**config.mk**
```make
export PLATFORM = ihp-sg13g2
export DESIGN_NAME = sr_cmd_driver
export DESIGN_NICKNAME = d
export VERILOG_FILES = /design/src/rtl/sr_cmd_driver.sv
export SDC_FILE = /design/constraint.sdc
export NUM_CORES = 1
export LEC_CHECK = 0
export ABC_AREA = 0
export CORE_AREA = 18 18 81 84
export DETAILED_ROUTE_END_ITERATION = 6
export DIE_AREA = 0 0 99 102
export DONT_BUFFER_PORTS = 1
export PLACE_DENSITY = 0.57
export SLEW_MARGIN = 5
export SYNTH_ARGS = -nofsm -noshare
export SYNTH_HDL_FRONTEND = slang
export SYNTH_SLANG_ARGS = --single-unit
```
**constraint.sdc**
```tcl
create_clock -name clk -period 1.9 [get_ports clk]
set_clock_uncertainty 0.2 [all_clocks]
set_input_delay 0 -clock clk [delete_from_list [all_inputs] [get_ports clk]]
set_output_delay 0 -clock clk [all_outputs]
set_load 0.01 [all_outputs]
```
**src/rtl/sr_cmd_driver.sv**
```systemverilog
// Command-side driver for the enable-gated SR flip-flop cell.
// Sequences data setup, a timed enable pulse, then checks q/q_bar feedback.
module sr_cmd_driver #(
  parameter int unsigned SETUP_CYC = 1,
  parameter int unsigned PULSE_CYC = 4
) (
  input  logic       clk,
  input  logic       rst,
  input  logic       req,
  input  logic [1:0] cmd,
  input  logic       q_fb,
  input  logic       q_bar_fb,
  output logic       s,
  output logic       r,
  output logic       en,
  output logic       busy,
  output logic       ack,
  output logic       err,
  output logic       last_q
);

  localparam logic [3:0] SETUP_LD = 4'(SETUP_CYC - 1);
  localparam logic [3:0] PULSE_LD = 4'(PULSE_CYC - 1);

  typedef enum logic [1:0] {
    IDLE,
    SETUP,
    PULSE,
    DONE
  } state_t;

  state_t     state;
  logic [3:0] cnt;
  logic       exp_q;
  logic       exp_qb;
  logic       mismatch;

  // s/r still hold the latched command while in PULSE
  assign exp_qb   = r & ~s;
  assign mismatch = (q_fb != exp_q) || (q_bar_fb != exp_qb);

  always_ff @(posedge clk or posedge rst) begin
    if (rst) begin
      state  <= IDLE;
      cnt    <= 4'd0;
      exp_q  <= 1'b0;
      s      <= 1'b0;
      r      <= 1'b0;
      en     <= 1'b0;
      busy   <= 1'b0;
      ack    <= 1'b0;
      err    <= 1'b0;
      last_q <= 1'b0;
    end else begin
      unique case (state)
        IDLE: begin
          s    <= 1'b0;
          r    <= 1'b0;
          en   <= 1'b0;
          ack  <= 1'b0;
          err  <= 1'b0;
          busy <= 1'b0;
          if (req) begin
            busy <= 1'b1;
            if (cmd == 2'b00) begin
              ack   <= 1'b1;
              err   <= 1'b1;
              state <= DONE;
            end else begin
              s     <= cmd[1];
              r     <= cmd[0];
              exp_q <= cmd[1] & ~cmd[0];
              cnt   <= SETUP_LD;
              state <= SETUP;
            end
          end
        end
        SETUP: begin
          if (cnt == 4'd0) begin
            en    <= 1'b1;
            cnt   <= PULSE_LD;
            state <= PULSE;
          end else begin
            cnt <= cnt - 4'd1;
          end
        end
        PULSE: begin
          if (cnt == 4'd0) begin
            en    <= 1'b0;
            s     <= 1'b0;
            r     <= 1'b0;
            ack   <= 1'b1;
            err   <= mismatch;
            state <= DONE;
          end else begin
            cnt <= cnt - 4'd1;
          end
        end
        DONE: begin
          // err is only clear here after a legal, confirmed command
          if (!err) last_q <= exp_q;
          ack   <= 1'b0;
          err   <= 1'b0;
          busy  <= 1'b0;
          state <= IDLE;
        end
        default: state <= IDLE;
      endcase
    end
  end

endmodule

```
After elaboration in Yosys (flattened, before gate mapping). Index checks and enable logic that the tools add are counted.

Flip-flop bits (word level): 14. Latch bits: 0. Bits in writable memories: 0. ROM bits: 0. Bits of input ports: 7. Output and inout port bits: 7. Logic and storage cells: 68. Memories kept: 0.

Add/subtract/negate cells: 1. $mul: 0. Div/mod/pow operators: 0. Magnitude comparators: 0. Eq/ne operators: 10. Shift operators: 0. Muxes and demuxes: 26. Bitwise gates (word level): 6. Reductions and logical operators: 15.

Operator list (number): two-way mux 4 bit (4); case mux 4 bit (3 select lines) (1); two-way mux 1 bit (10); != test 2 bit, second input constant (5); case mux 1 bit (3 select lines) (3); AND reduction 3 bit (3); two-way mux 2 bit (4); case mux 2 bit (4 select lines) (1); case mux 1 bit (2 select lines) (3); AND reduction 2 bit (3); nonzero test 3 bit (2); == test 2 bit, second input constant (2); zero test 2 bit (2); zero test 4 bit (1); inverter 1 bit (4); AND reduction 4 bit (1); nonzero test 2 bit (2); subtractor 4 x 1 -> 4 bit, second input constant (1); AND 1 bit (2); == test 2 x 1 -> 1 bit, second input constant (1); != test 1 bit (2); logical OR 1 bit (1).

Depth between registers and ports, before layout. Gate-level depths: netlist (run 1).

Depth after elaboration: 6. Gate-level depth with buffers: 5. Depth with buffers taken out: 4.

Worst setup path before layout (run 1). Ideal clock, no wire load.

Path kind: reg2reg. Start: reg state[0]. End: reg err. Setup time: 0.122 ns. Arrival: 0.735 ns. Required time: 1.578 ns. Slack: 0.843 ns. Cell stages (with the launch flop): 5. Path buffers: 1. Period minus slack after synthesis: 1.057 ns. Cells stage by stage: dfrbpq_1 buf_8 nand2b_1 o21ai_1 mux2_1.

Longest elaborated chain between the ends: 3. Elaborated cells on any way between the ends: 7. Classes of those cells: 3 x eq/ne; 1 x mux; 3 x reduce/logical.

RTL lines: start, declared (line 32) `state_t state;`; start signal, assigned (line 44) `state <= IDLE;`; start signal, assigned (line 68) `state <= DONE;`; start signal, assigned (line 74) `state <= SETUP;`; == test 2 bit / zero test 2 bit (equally long branches) (line 55) `unique case (state)`; != test 2 bit (no source line) / nonzero test 3 bit (equally long branches); AND reduction 2 bit (no source line); end signal, assigned (line 93) `err <= mismatch;`; end, declared (line 18) `output logic err,`.

Several ways; a longest one is shown, not always the timed one. A chain may end at the register's enable or synchronous reset.

Worst setup path in the final report (run 1).
Start: in req. End: reg err.

Longest elaborated chain between the ends: 2.

RTL lines: start, declared (line 9) `input logic req,`; two-way mux 1 bit (line 63) `if (req) begin`; case mux 1 bit (3 select lines) (line 55).

No other way between the ends.

==> qor.csv, run 1 <==
metric,value,unit
remaining routing DRC violations,0,
area share of the largest cell type after synthesis,0.518,
standby leakage power,165,nW
largest fanout of any net on the critical path,5,
register bit total from synthesis,14,
clock transition time at the flip-flop clock pins of the worst setup and hold paths,0.07,ns
synthesized cell area,0.00132,mm^2
number of instances in the synthesized netlist,81,
Global Route Metal2 Usage,0.0940,
maximum clock frequency,741,MHz
Die Span X,99,um
Max Transition Viols Final,0,
Core Rows,17,
number of design-rule violations left by the first detailed-router iteration,32,
Total Nets Final,101,
Clk Tree Root Cell,buf_2,
MaxCap Viol Count,0,
via count of the first global-routing pass,607,
grt total ovfl,0,
worst hold slack,0.130,ns
share of the yosys chip area belonging to registers,0.518,
final WL,2150,um
1st-pass router iterations,3,
Die ar.,0.0101,mm^2
Setup-failing EPs final,0,
TritonCTS sink count,14,
Worst-Skew Late Latency,0.18,ns
CTS tree,done,
Worst VDD drop,4.16,mV
initial antenna violation count,0,
worst setup path category,in2reg,
Final Hold Vio Count,0,
detailed placement HPWL,1680,um
synthesized netlist net count,88,
Final Critical Period,1.35,ns
Metal3 GRT Util,0.0465,
core region area,0.00401,mm^2
number of buffers added by the clock tree synthesis step,3,
global routing usage on Metal4,0,
leading cell types by total area after synthesis,"dfrbpq_1, o21ai_1, a21oi_1",
Syn-to-layout area delta,10.0,%
startpoint class of the critical path,primary input,
maximum clock path buffer count,2,
ratio of final minimum period to clock period,0.711,
via-per-instance ratio,6.15,
grt peak-use layer,Metal2,
overall routing resource usage,0.0339,
depth of the CTS H-tree,1,
FILL cells,256,
fraction of final layout cells with drive strength greater than 1,0.0761,
routed wire length per instance,23.4,um
Synth Area per Inst,16.4,um^2
PostCTS Resize Cnt,0,
class of the tightest hold or removal check,reg2reg,
internal reg-to-reg setup slack,0.57,ns
distinct cell type count after synthesis,23,
number of ports placed on the die boundary,14,
dpl cells,82,
crit path capture type,register,
Total Negative Setup Slacks,0,ns
actual transition at the worst max-transition pin,0.275,ns
Syn. warnings,1,
pins over their fanout limit,0,
Die Span Y,102,um
weighted congestion reported at the end of routability-driven placement,0.451,
number of antenna diodes,0,
pwr/cell area,764,mW/mm^2
number of port buffers,0,
total number of vias,566,
initial standard-cell utilization of the core,0.330,
"Data required, critical path",1.76,ns
tap cells,0,
endpoint arrival time on the critical path,1.21,ns
global-route wire length before repair,3620,um
result of the run,completed,
setup repair after global routing missed its margin,false,
Post CTS Setup Buffer Count,0,
Non-Filler Instances,92,
pin count of the biggest net entering global routing,9,
post-route antenna net violation count,0,
Slew headroom,0.890,
"area leader, netlist",dfrbpq_1,
## cells by family (layout without fill, tap and decap cells)
logic type	after synthesis	count (layout)	synth area share
DFF	14	14	0.518
and+or+nand+nor	30	30	0.214
buffers and inverters	11	22	0.0603
muxes	1	1	0.0137
AOI/OAI and AO/OA	22	22	0.162
xor gates and xnor gates	3	3	0.0329
## layer usage
layer	routed length, um	vias up	part of all wire
Metal5	0	-	0
Metal4	26	0	0.012
Metal3	852	3	0.40
Metal2	1280	254	0.59
Metal1	-	309	-
## layout by cell type (no fill, tap or decap), drive strengths merged, types with 3 or more instances in the layout
cell type | netlist | final
a21oi | 8 | 8
dfrbpq | 14 | 14
o21ai | 10 | 10
nor2b | 3 | 3
nand3 | 3 | 3
dlygate4sd3 | 0 | 7
nand2b | 6 | 6
buf | 2 | 6
nor2 | 4 | 4
inv | 9 | 9
nand2 | 7 | 7
## timing repair
item                                   in CTS  in global routing
hold buffers                                7                  0
setup endpoints to repair                   0                  0
endpoints found under the hold margin      18                  0
## final cells by class
type                            instances  area, um^2  area share
Clock buffer                            3        27.2      0.0187
Inverter                                9        49.0      0.0336
Multi-Input combinational cell         56         559       0.384
Sequential cell                        14         686       0.471
Timing Repair Buffer                   10         136      0.0934
## synth_stat cells
| master | count |
|---|---|
| buf_8 | 1 |
| inv_1 | 9 |
| or2_2 | 1 |
| nor3_1 | 1 |
| nand3_1 | 3 |
| nor4_2 | 1 |
| xor2_1 | 1 |
| a22oi_1 | 2 |
| nand2b_1 | 5 |
| nand3b_1 | 1 |
| o21ai_1 | 10 |
| a221oi_1 | 2 |
| mux2_1 | 1 |
| a21oi_1 | 8 |
| buf_1 | 1 |
| and2_1 | 2 |
| dfrbpq_1 | 14 |
| xnor2_1 | 2 |
| nand2_1 | 7 |
| nor2_1 | 4 |
| nand2b_2 | 1 |
| or4_2 | 1 |
| nor2b_1 | 3 |
## worst max-delay path: stages
cell and delay (ns):
dlygate4sd3_1 0.40, nor2b_1 0.17, a22oi_1 0.10, a21oi_1 0.07
dlygate4sd3_1 0.37, mux2_1 0.09
## final timing paths
path / start / to / cells after the start
setup reg to reg: r$_DFFE_PP0P_ / err$_DFFE_PP0P_ / 5
hold / removal: last_q$_DFFE_PP0P_ / last_q$_DFFE_PP0P_ / 2
max in group asynchronous: rst / cnt[0]$_DFFE_PP0P_ / 3
hold reg to reg: last_q$_DFFE_PP0P_ / last_q$_DFFE_PP0P_ / 2
setup / recovery: req / err$_DFFE_PP0P_ / 6
min in group asynchronous: rst / state[1]$_DFFE_PP0P_ / 2
## flip-flops by register name, summed over array words and instances (netlist names)
signal / count
r: 1
exp_q: 1
cnt: 4
err: 1
busy: 1
ack: 1
s: 1
last_q: 1
state: 2
en: 1
## power by group
group          switching, mW  internal (mW)
Sequential            0.0890          0.569
Clock                 0.0578         0.0319
Combinational          0.185          0.180
Total                  0.332          0.781
## per-stage QoR
stage / area [um^2] / worst slack (ns) / power [mW] / utilization
after detailed placement: 1320 / 0.709 / 1.01 / 0.328
final: 1460 / 0.550 / 1.11 / 0.363
after CTS: 1460 / 0.554 / 1.12 / 0.363
after global routing: 1460 / 0.476 / 1.20 / 0.363
after global placement: 1320 / 0.743 / 1.01 / 0.328
after floorplan: 1320 / 0.843 / 0.954 / -
No activity file was read; power rests on OpenSTA's default activity.
==> run 2: changes to the inputs <==
- PLACE_DENSITY: 0.57 -> 0.59
- clock period: 1.9 -> 1.2 ns (I/O delays scaled with it)
==> run 2 against run 1 <==
Against the previous run:
- global-route usage increased by 0.22 points
- worst setup slack worse by 0.47 ns
- core utilization increased by 2.4 points
- count of clock-buffer cells in the layout is the same
- combinational power rose by 75%
- first-iteration DRC count up 63%
- sequential share of layout area down 2.6 points
- critical path depth shrank 1
- register-to-register slack lost 0.49 ns
- largest cell class unchanged
==> qor.csv, run 2 (same netlist as run 1, synthesis figures left out) <==
metric,value,unit
MaxCap Viol Count,0,
Total Negative Setup Slacks,0,ns
crit-path max cell delay,0.25,ns
tap cells,0,
via-per-instance ratio,6.19,
Total Nets Final,110,
ordered list of cells on the worst path,nor4_2 -> buf_1 -> nand2b_1 -> nor2b_1 -> o21ai_1,
fraction of final layout cells with drive strength greater than 1,0.109,
Setup-failing EPs final,0,
Final Critical Period,1.12,ns
routed wire length per instance,24.3,um
Final Hold Vio Count,0,
number of buffers added by the clock tree synthesis step,3,
worst hold slack,0.122,ns
FILL cells,249,
"most common cell after layout, fill and taps aside",dfrbpq_1,
clock transition time at the flip-flop clock pins of the worst setup and hold paths,0.09,ns
cell type of the slowest stage on the worst timing path,dfrbpq_1,
largest registers,"cnt (4), state (2)",
maximum clock frequency,890,MHz
post-route antenna net violation count,0,
fraction of the core area covered by cells at the end of the flow,0.387,
Max Transition Viols Final,0,
crit path capture type,register,
"Data required, critical path",1.06,ns
number of design-rule violations left by the first detailed-router iteration,52,
end point of the critical path,en$_DFFE_PP0P_,
overall routing resource usage,0.0361,
Clk Tree Root Cell,buf_2,
ratio of final minimum period to clock period,0.936,
area of the multi-input gates,564,um^2
Reg2Reg Depth,5,
Die Span Y,102,um
sequential cell area in the final layout,689,um^2
Slew headroom,0.912,
number of antenna diodes,0,
class of the tightest hold or removal check,in2reg,
pin count of the biggest net entering global routing,9,
power consumption,1.84,mW
result of the run,completed,
depth of the CTS H-tree,1,
launch point of the critical path,cnt[1]$_DFFE_PP0P_,
1st-pass router iterations,4,
internal reg-to-reg setup slack,0.08,ns
final WL,2450,um
largest fanout of any net on the critical path,6,
worst setup path category,reg2reg,
pins over their fanout limit,0,
detailed placement HPWL,1870,um
global-route wire length before repair,3870,um
standby leakage power,162,nW
register with the highest flop count,cnt,
grt total ovfl,0,
max reg flops,4,
number of ports placed on the die boundary,14,
"leading cell types in the layout, fill and taps excluded","dfrbpq_1, o21ai_1, inv_1, dlygate4sd3_1, buf_1",
Die ar.,0.0101,mm^2
initial antenna violation count,0,
Reg-to-Reg End,en$_DFFE_PP0P_,
via count of the first global-routing pass,610,
TritonCTS sink count,14,
maximum clock path buffer count,2,
r2r startpoint,cnt[1]$_DFFE_PP0P_,
setup repair after global routing missed its margin,false,
pwr/cell area,1180,mW/mm^2
Syn-to-layout area delta,17.1,%
Non-Filler Instances,101,
startpoint class of the critical path,register,
number of port buffers,0,
Worst-Skew Late Latency,0.18,ns
core region area,0.00401,mm^2
endpoint arrival time on the critical path,0.98,ns
Die Span X,99,um
remaining routing DRC violations,0,
Worst VDD drop,6.92,mV
CTS tree,done,
actual transition at the worst max-transition pin,0.221,ns
initial standard-cell utilization of the core,0.330,
total number of vias,625,
weighted congestion reported at the end of routability-driven placement,0.451,
Core Rows,17,
dpl cells,87,
run 2: cell types whose count changed in the layout (fill, tap and decap cells not counted), sizes merged:
cell | previous run | this run
dlygate4sd3 | 7 | 9
buf | 6 | 13
run 2: per-layer routing:
layer | GRT usage | up-vias | routed length, um
Metal4 | 0.000470 | 0 | 54
Metal5 | 0 | - | 0
Metal2 | 0.100 | 288 | 1440
Metal3 | 0.0491 | 10 | 956
Metal1 | - | 327 | -
run 2: final cells by class:
class	instances	area share
Clock buffer	3	0.0175
Inverter	9	0.0316
Multi-Input combinational cell	56	0.364
Sequential cell	14	0.444
Timing Repair Buffer	19	0.143
run 2: where the power goes:
part           internal [mW]  switching (mW)
sequential             0.907           0.146
clock                 0.0506          0.0939
combinational          0.315           0.325
run 2: repair_timing:
action | CTS | global route
hold buffers | 9 | 0
endpoints found under the hold margin | 16 | 0
setup buffers | 0 | 2
resized for setup | 0 | 3
setup endpoints to repair | 0 | 3
run 2: metrics by stage:
step	setup slack (ns)	instance area [um^2]
detailed placement	0.0593	1350
global placement	0.0972	1350
finish	0.0770	1550
CTS	0.0473	1530
floorplan	0.143	1320
global route	0.0116	1550
run 2: worst min path at each step:
stage                     startpoint                    to  depth (start not counted)
after floorplan               cmd[0]         r$_DFFE_PP0P_                          2
after global placement           req  state[1]$_DFFE_PP0P_                          2
after detailed placement         req  state[1]$_DFFE_PP0P_                          2
after CTS                     cmd[0]         r$_DFFE_PP0P_                          3
after global routing          cmd[0]         r$_DFFE_PP0P_                          3
final                         cmd[0]         r$_DFFE_PP0P_                          3
run 2: worst max-delay path, delay by kind of cell (launching register included):
family          cells  cell delay [ns]
compound gates      1             0.08
buf+inv             1             0.12
flops               1             0.25
simple gates        3             0.35
==> run 3: changes to the inputs <==
- clock period: 1.2 -> 0.9 ns (I/O delays scaled with it)
==> run 3 against run 2 <==
Against the previous run:
- the run now ends with setup timing unresolved
- worst setup slack got worse by 0.22 ns
- clock power rose by 39%
- core utilization rose by 6.4 points
- total power rose by 55%
- register-to-register slack got worse by 0.22 ns
- critical endpoint is now err$_DFFE_PP0P_
- cell area rose by 17%
- via count rose by 11%
- largest cell class unchanged
- critical path depth did not move
- final cell count rose by 25%
==> qor.csv, run 3 (same netlist as run 1, synthesis figures left out) <==
metric,value,unit
result of the run,finished with violations,
violations in the final reports,setup timing,
pins over their fanout limit,0,
CP Depth,5,
Die Span Y,102,um
tap cells,0,
largest registers,"cnt (4), state (2)",
register with the highest flop count,cnt,
Clk Tree Root Cell,buf_2,
maximum clock frequency,962,MHz
Final Hold Vio Count,0,
detailed placement HPWL,1850,um
Total Nets Final,134,
pin count of the biggest net entering global routing,9,
maximum clock path buffer count,2,
clock transition time at the flip-flop clock pins of the worst setup and hold paths,0.08,ns
core region area,0.00401,mm^2
total cell area at the placement stage,0.00154,mm^2
total Metal3 wirelength after detailed routing,1050,um
crit path capture type,register,
initial antenna violation count,0,
setup repair after global routing missed its margin,true,
post-place setup slack,-0.135,ns
FILL cells,248,
standby leakage power,148,nW
cell type of the slowest stage on the worst timing path,dfrbpq_2,
CTS tree,done,
area of the multi-input gates,595,um^2
Die Span X,99,um
final standard cell area without fillers,0.00181,mm^2
PnR worst setup slack,-0.140,ns
pwr/cell area,1570,mW/mm^2
wire length on Metal2,1530,um
"Data required, critical path",0.77,ns
class of the tightest hold or removal check,reg2reg,
Reg2Reg Depth,5,
total number of vias,693,
Final Critical Period,1.04,ns
ordered list of cells on the worst path,buf_2 -> nand2b_1 -> o21ai_1 -> buf_4 -> mux2_1,
Core Rows,17,
max reg flops,4,
actual transition at the worst max-transition pin,0.169,ns
endpoint arrival time on the critical path,0.91,ns
via count of the first global-routing pass,743,
via-per-instance ratio,5.50,
remaining routing DRC violations,0,
count of cells along the worst hold path,2,
Slew headroom,0.933,
number of buffers added by the clock tree synthesis step,3,
"leading cell types in the layout, fill and taps excluded","buf_1, buf_2, o21ai_1, inv_1, dfrbpq_1",
Worst VDD drop,8.83,mV
dpl cells,109,
worst setup path category,reg2reg,
Die ar.,0.0101,mm^2
Metal4 WL,28,um
r2r startpoint,state[1]$_DFFE_PP0P_,
Worst-Skew Late Latency,0.18,ns
number of port buffers,0,
Non-Filler Instances,126,
number of design-rule violations left by the first detailed-router iteration,53,
ratio of final minimum period to clock period,1.16,
1st-pass router iterations,4,
"most common cell after layout, fill and taps aside",buf_1,
internal reg-to-reg setup slack,-0.14,ns
number of antenna diodes,0,
TritonCTS sink count,14,
Top delay family on crit path,flip-flops,
MaxCap Viol Count,0,
Reg-to-Reg End,err$_DFFE_PP0P_,
Syn-to-layout area delta,36.6,%
grt total ovfl,0,
Setup-failing EPs final,13,
number of ports placed on the die boundary,14,
overall routing resource usage,0.0394,
weighted congestion reported at the end of routability-driven placement,0.460,
Max Transition Viols Final,0,
end point of the critical path,err$_DFFE_PP0P_,
initial standard-cell utilization of the core,0.330,
routed wire length per instance,20.7,um
sequential cell area in the final layout,697,um^2
CP Buf/Inv Count,2,
depth of the CTS H-tree,1,
post-route antenna net violation count,0,
largest fanout of any net on the critical path,6,
global-route wire length before repair,4330,um
fraction of final layout cells with drive strength greater than 1,0.270,
crit-path max cell delay,0.24,ns
launch point of the critical path,state[1]$_DFFE_PP0P_,
startpoint class of the critical path,register,
final WL,2600,um
run 3: final cells by class:
cell class,count,area share
Clock buffer,4,0.0191
Inverter,9,0.0281
Multi-Input combinational cell,56,0.329
Sequential cell,14,0.385
Timing Repair Buffer,43,0.239
run 3: layer usage:
metal,share of wire,global-route usage
Metal5,0,0
Metal4,0.011,0
Metal3,0.40,0.0565
Metal2,0.59,0.106
run 3: tightest hold or removal path: stages, from the launching register on:
cell	delay [ns]
dfrbpq_1	0.22
nand2_1	0.04
o21ai_1	0.04
run 3: power breakdown:
| part | total [mW] | internal, mW | switching, mW |
|---|---|---|---|
| Clock | 0.202 | 0.0795 | 0.123 |
| Sequential | 1.38 | 1.22 | 0.158 |
| Combinational | 1.27 | 0.694 | 0.571 |
run 3: worst min path at each step:
stage / start / to
finish: last_q$_DFFE_PP0P_ / last_q$_DFFE_PP0P_
global route: cmd[0] / r$_DFFE_PP0P_
CTS: cmd[0] / r$_DFFE_PP0P_
detailed placement: req / state[1]$_DFFE_PP0P_
global placement: cmd[0] / r$_DFFE_PP0P_
floorplan: cmd[0] / r$_DFFE_PP0P_
run 3: repair_timing:
action                                  in CTS  in global routing
gates resized for setup                      9                  9
setup buffers                                3                  5
hold buffers                                 7                  0
hold endpoints to repair                    25                  0
endpoints found under the setup margin      13                 14
pin swaps                                    9                  9
run 3: metrics by stage:
step / util / hold WS [ns] / TNS (ns) / power [mW]
finish: 0.451 / 0.126 / -1.30 / 2.85
global route: 0.451 / 0.133 / -2.01 / 3.05
CTS: 0.436 / 0.122 / -1.17 / 2.74
detailed placement: 0.384 / -0.0723 / -1.19 / 2.41
global placement: 0.384 / -0.0704 / -1.19 / 2.40
floorplan: - / -0.0910 / -0.662 / 2.07
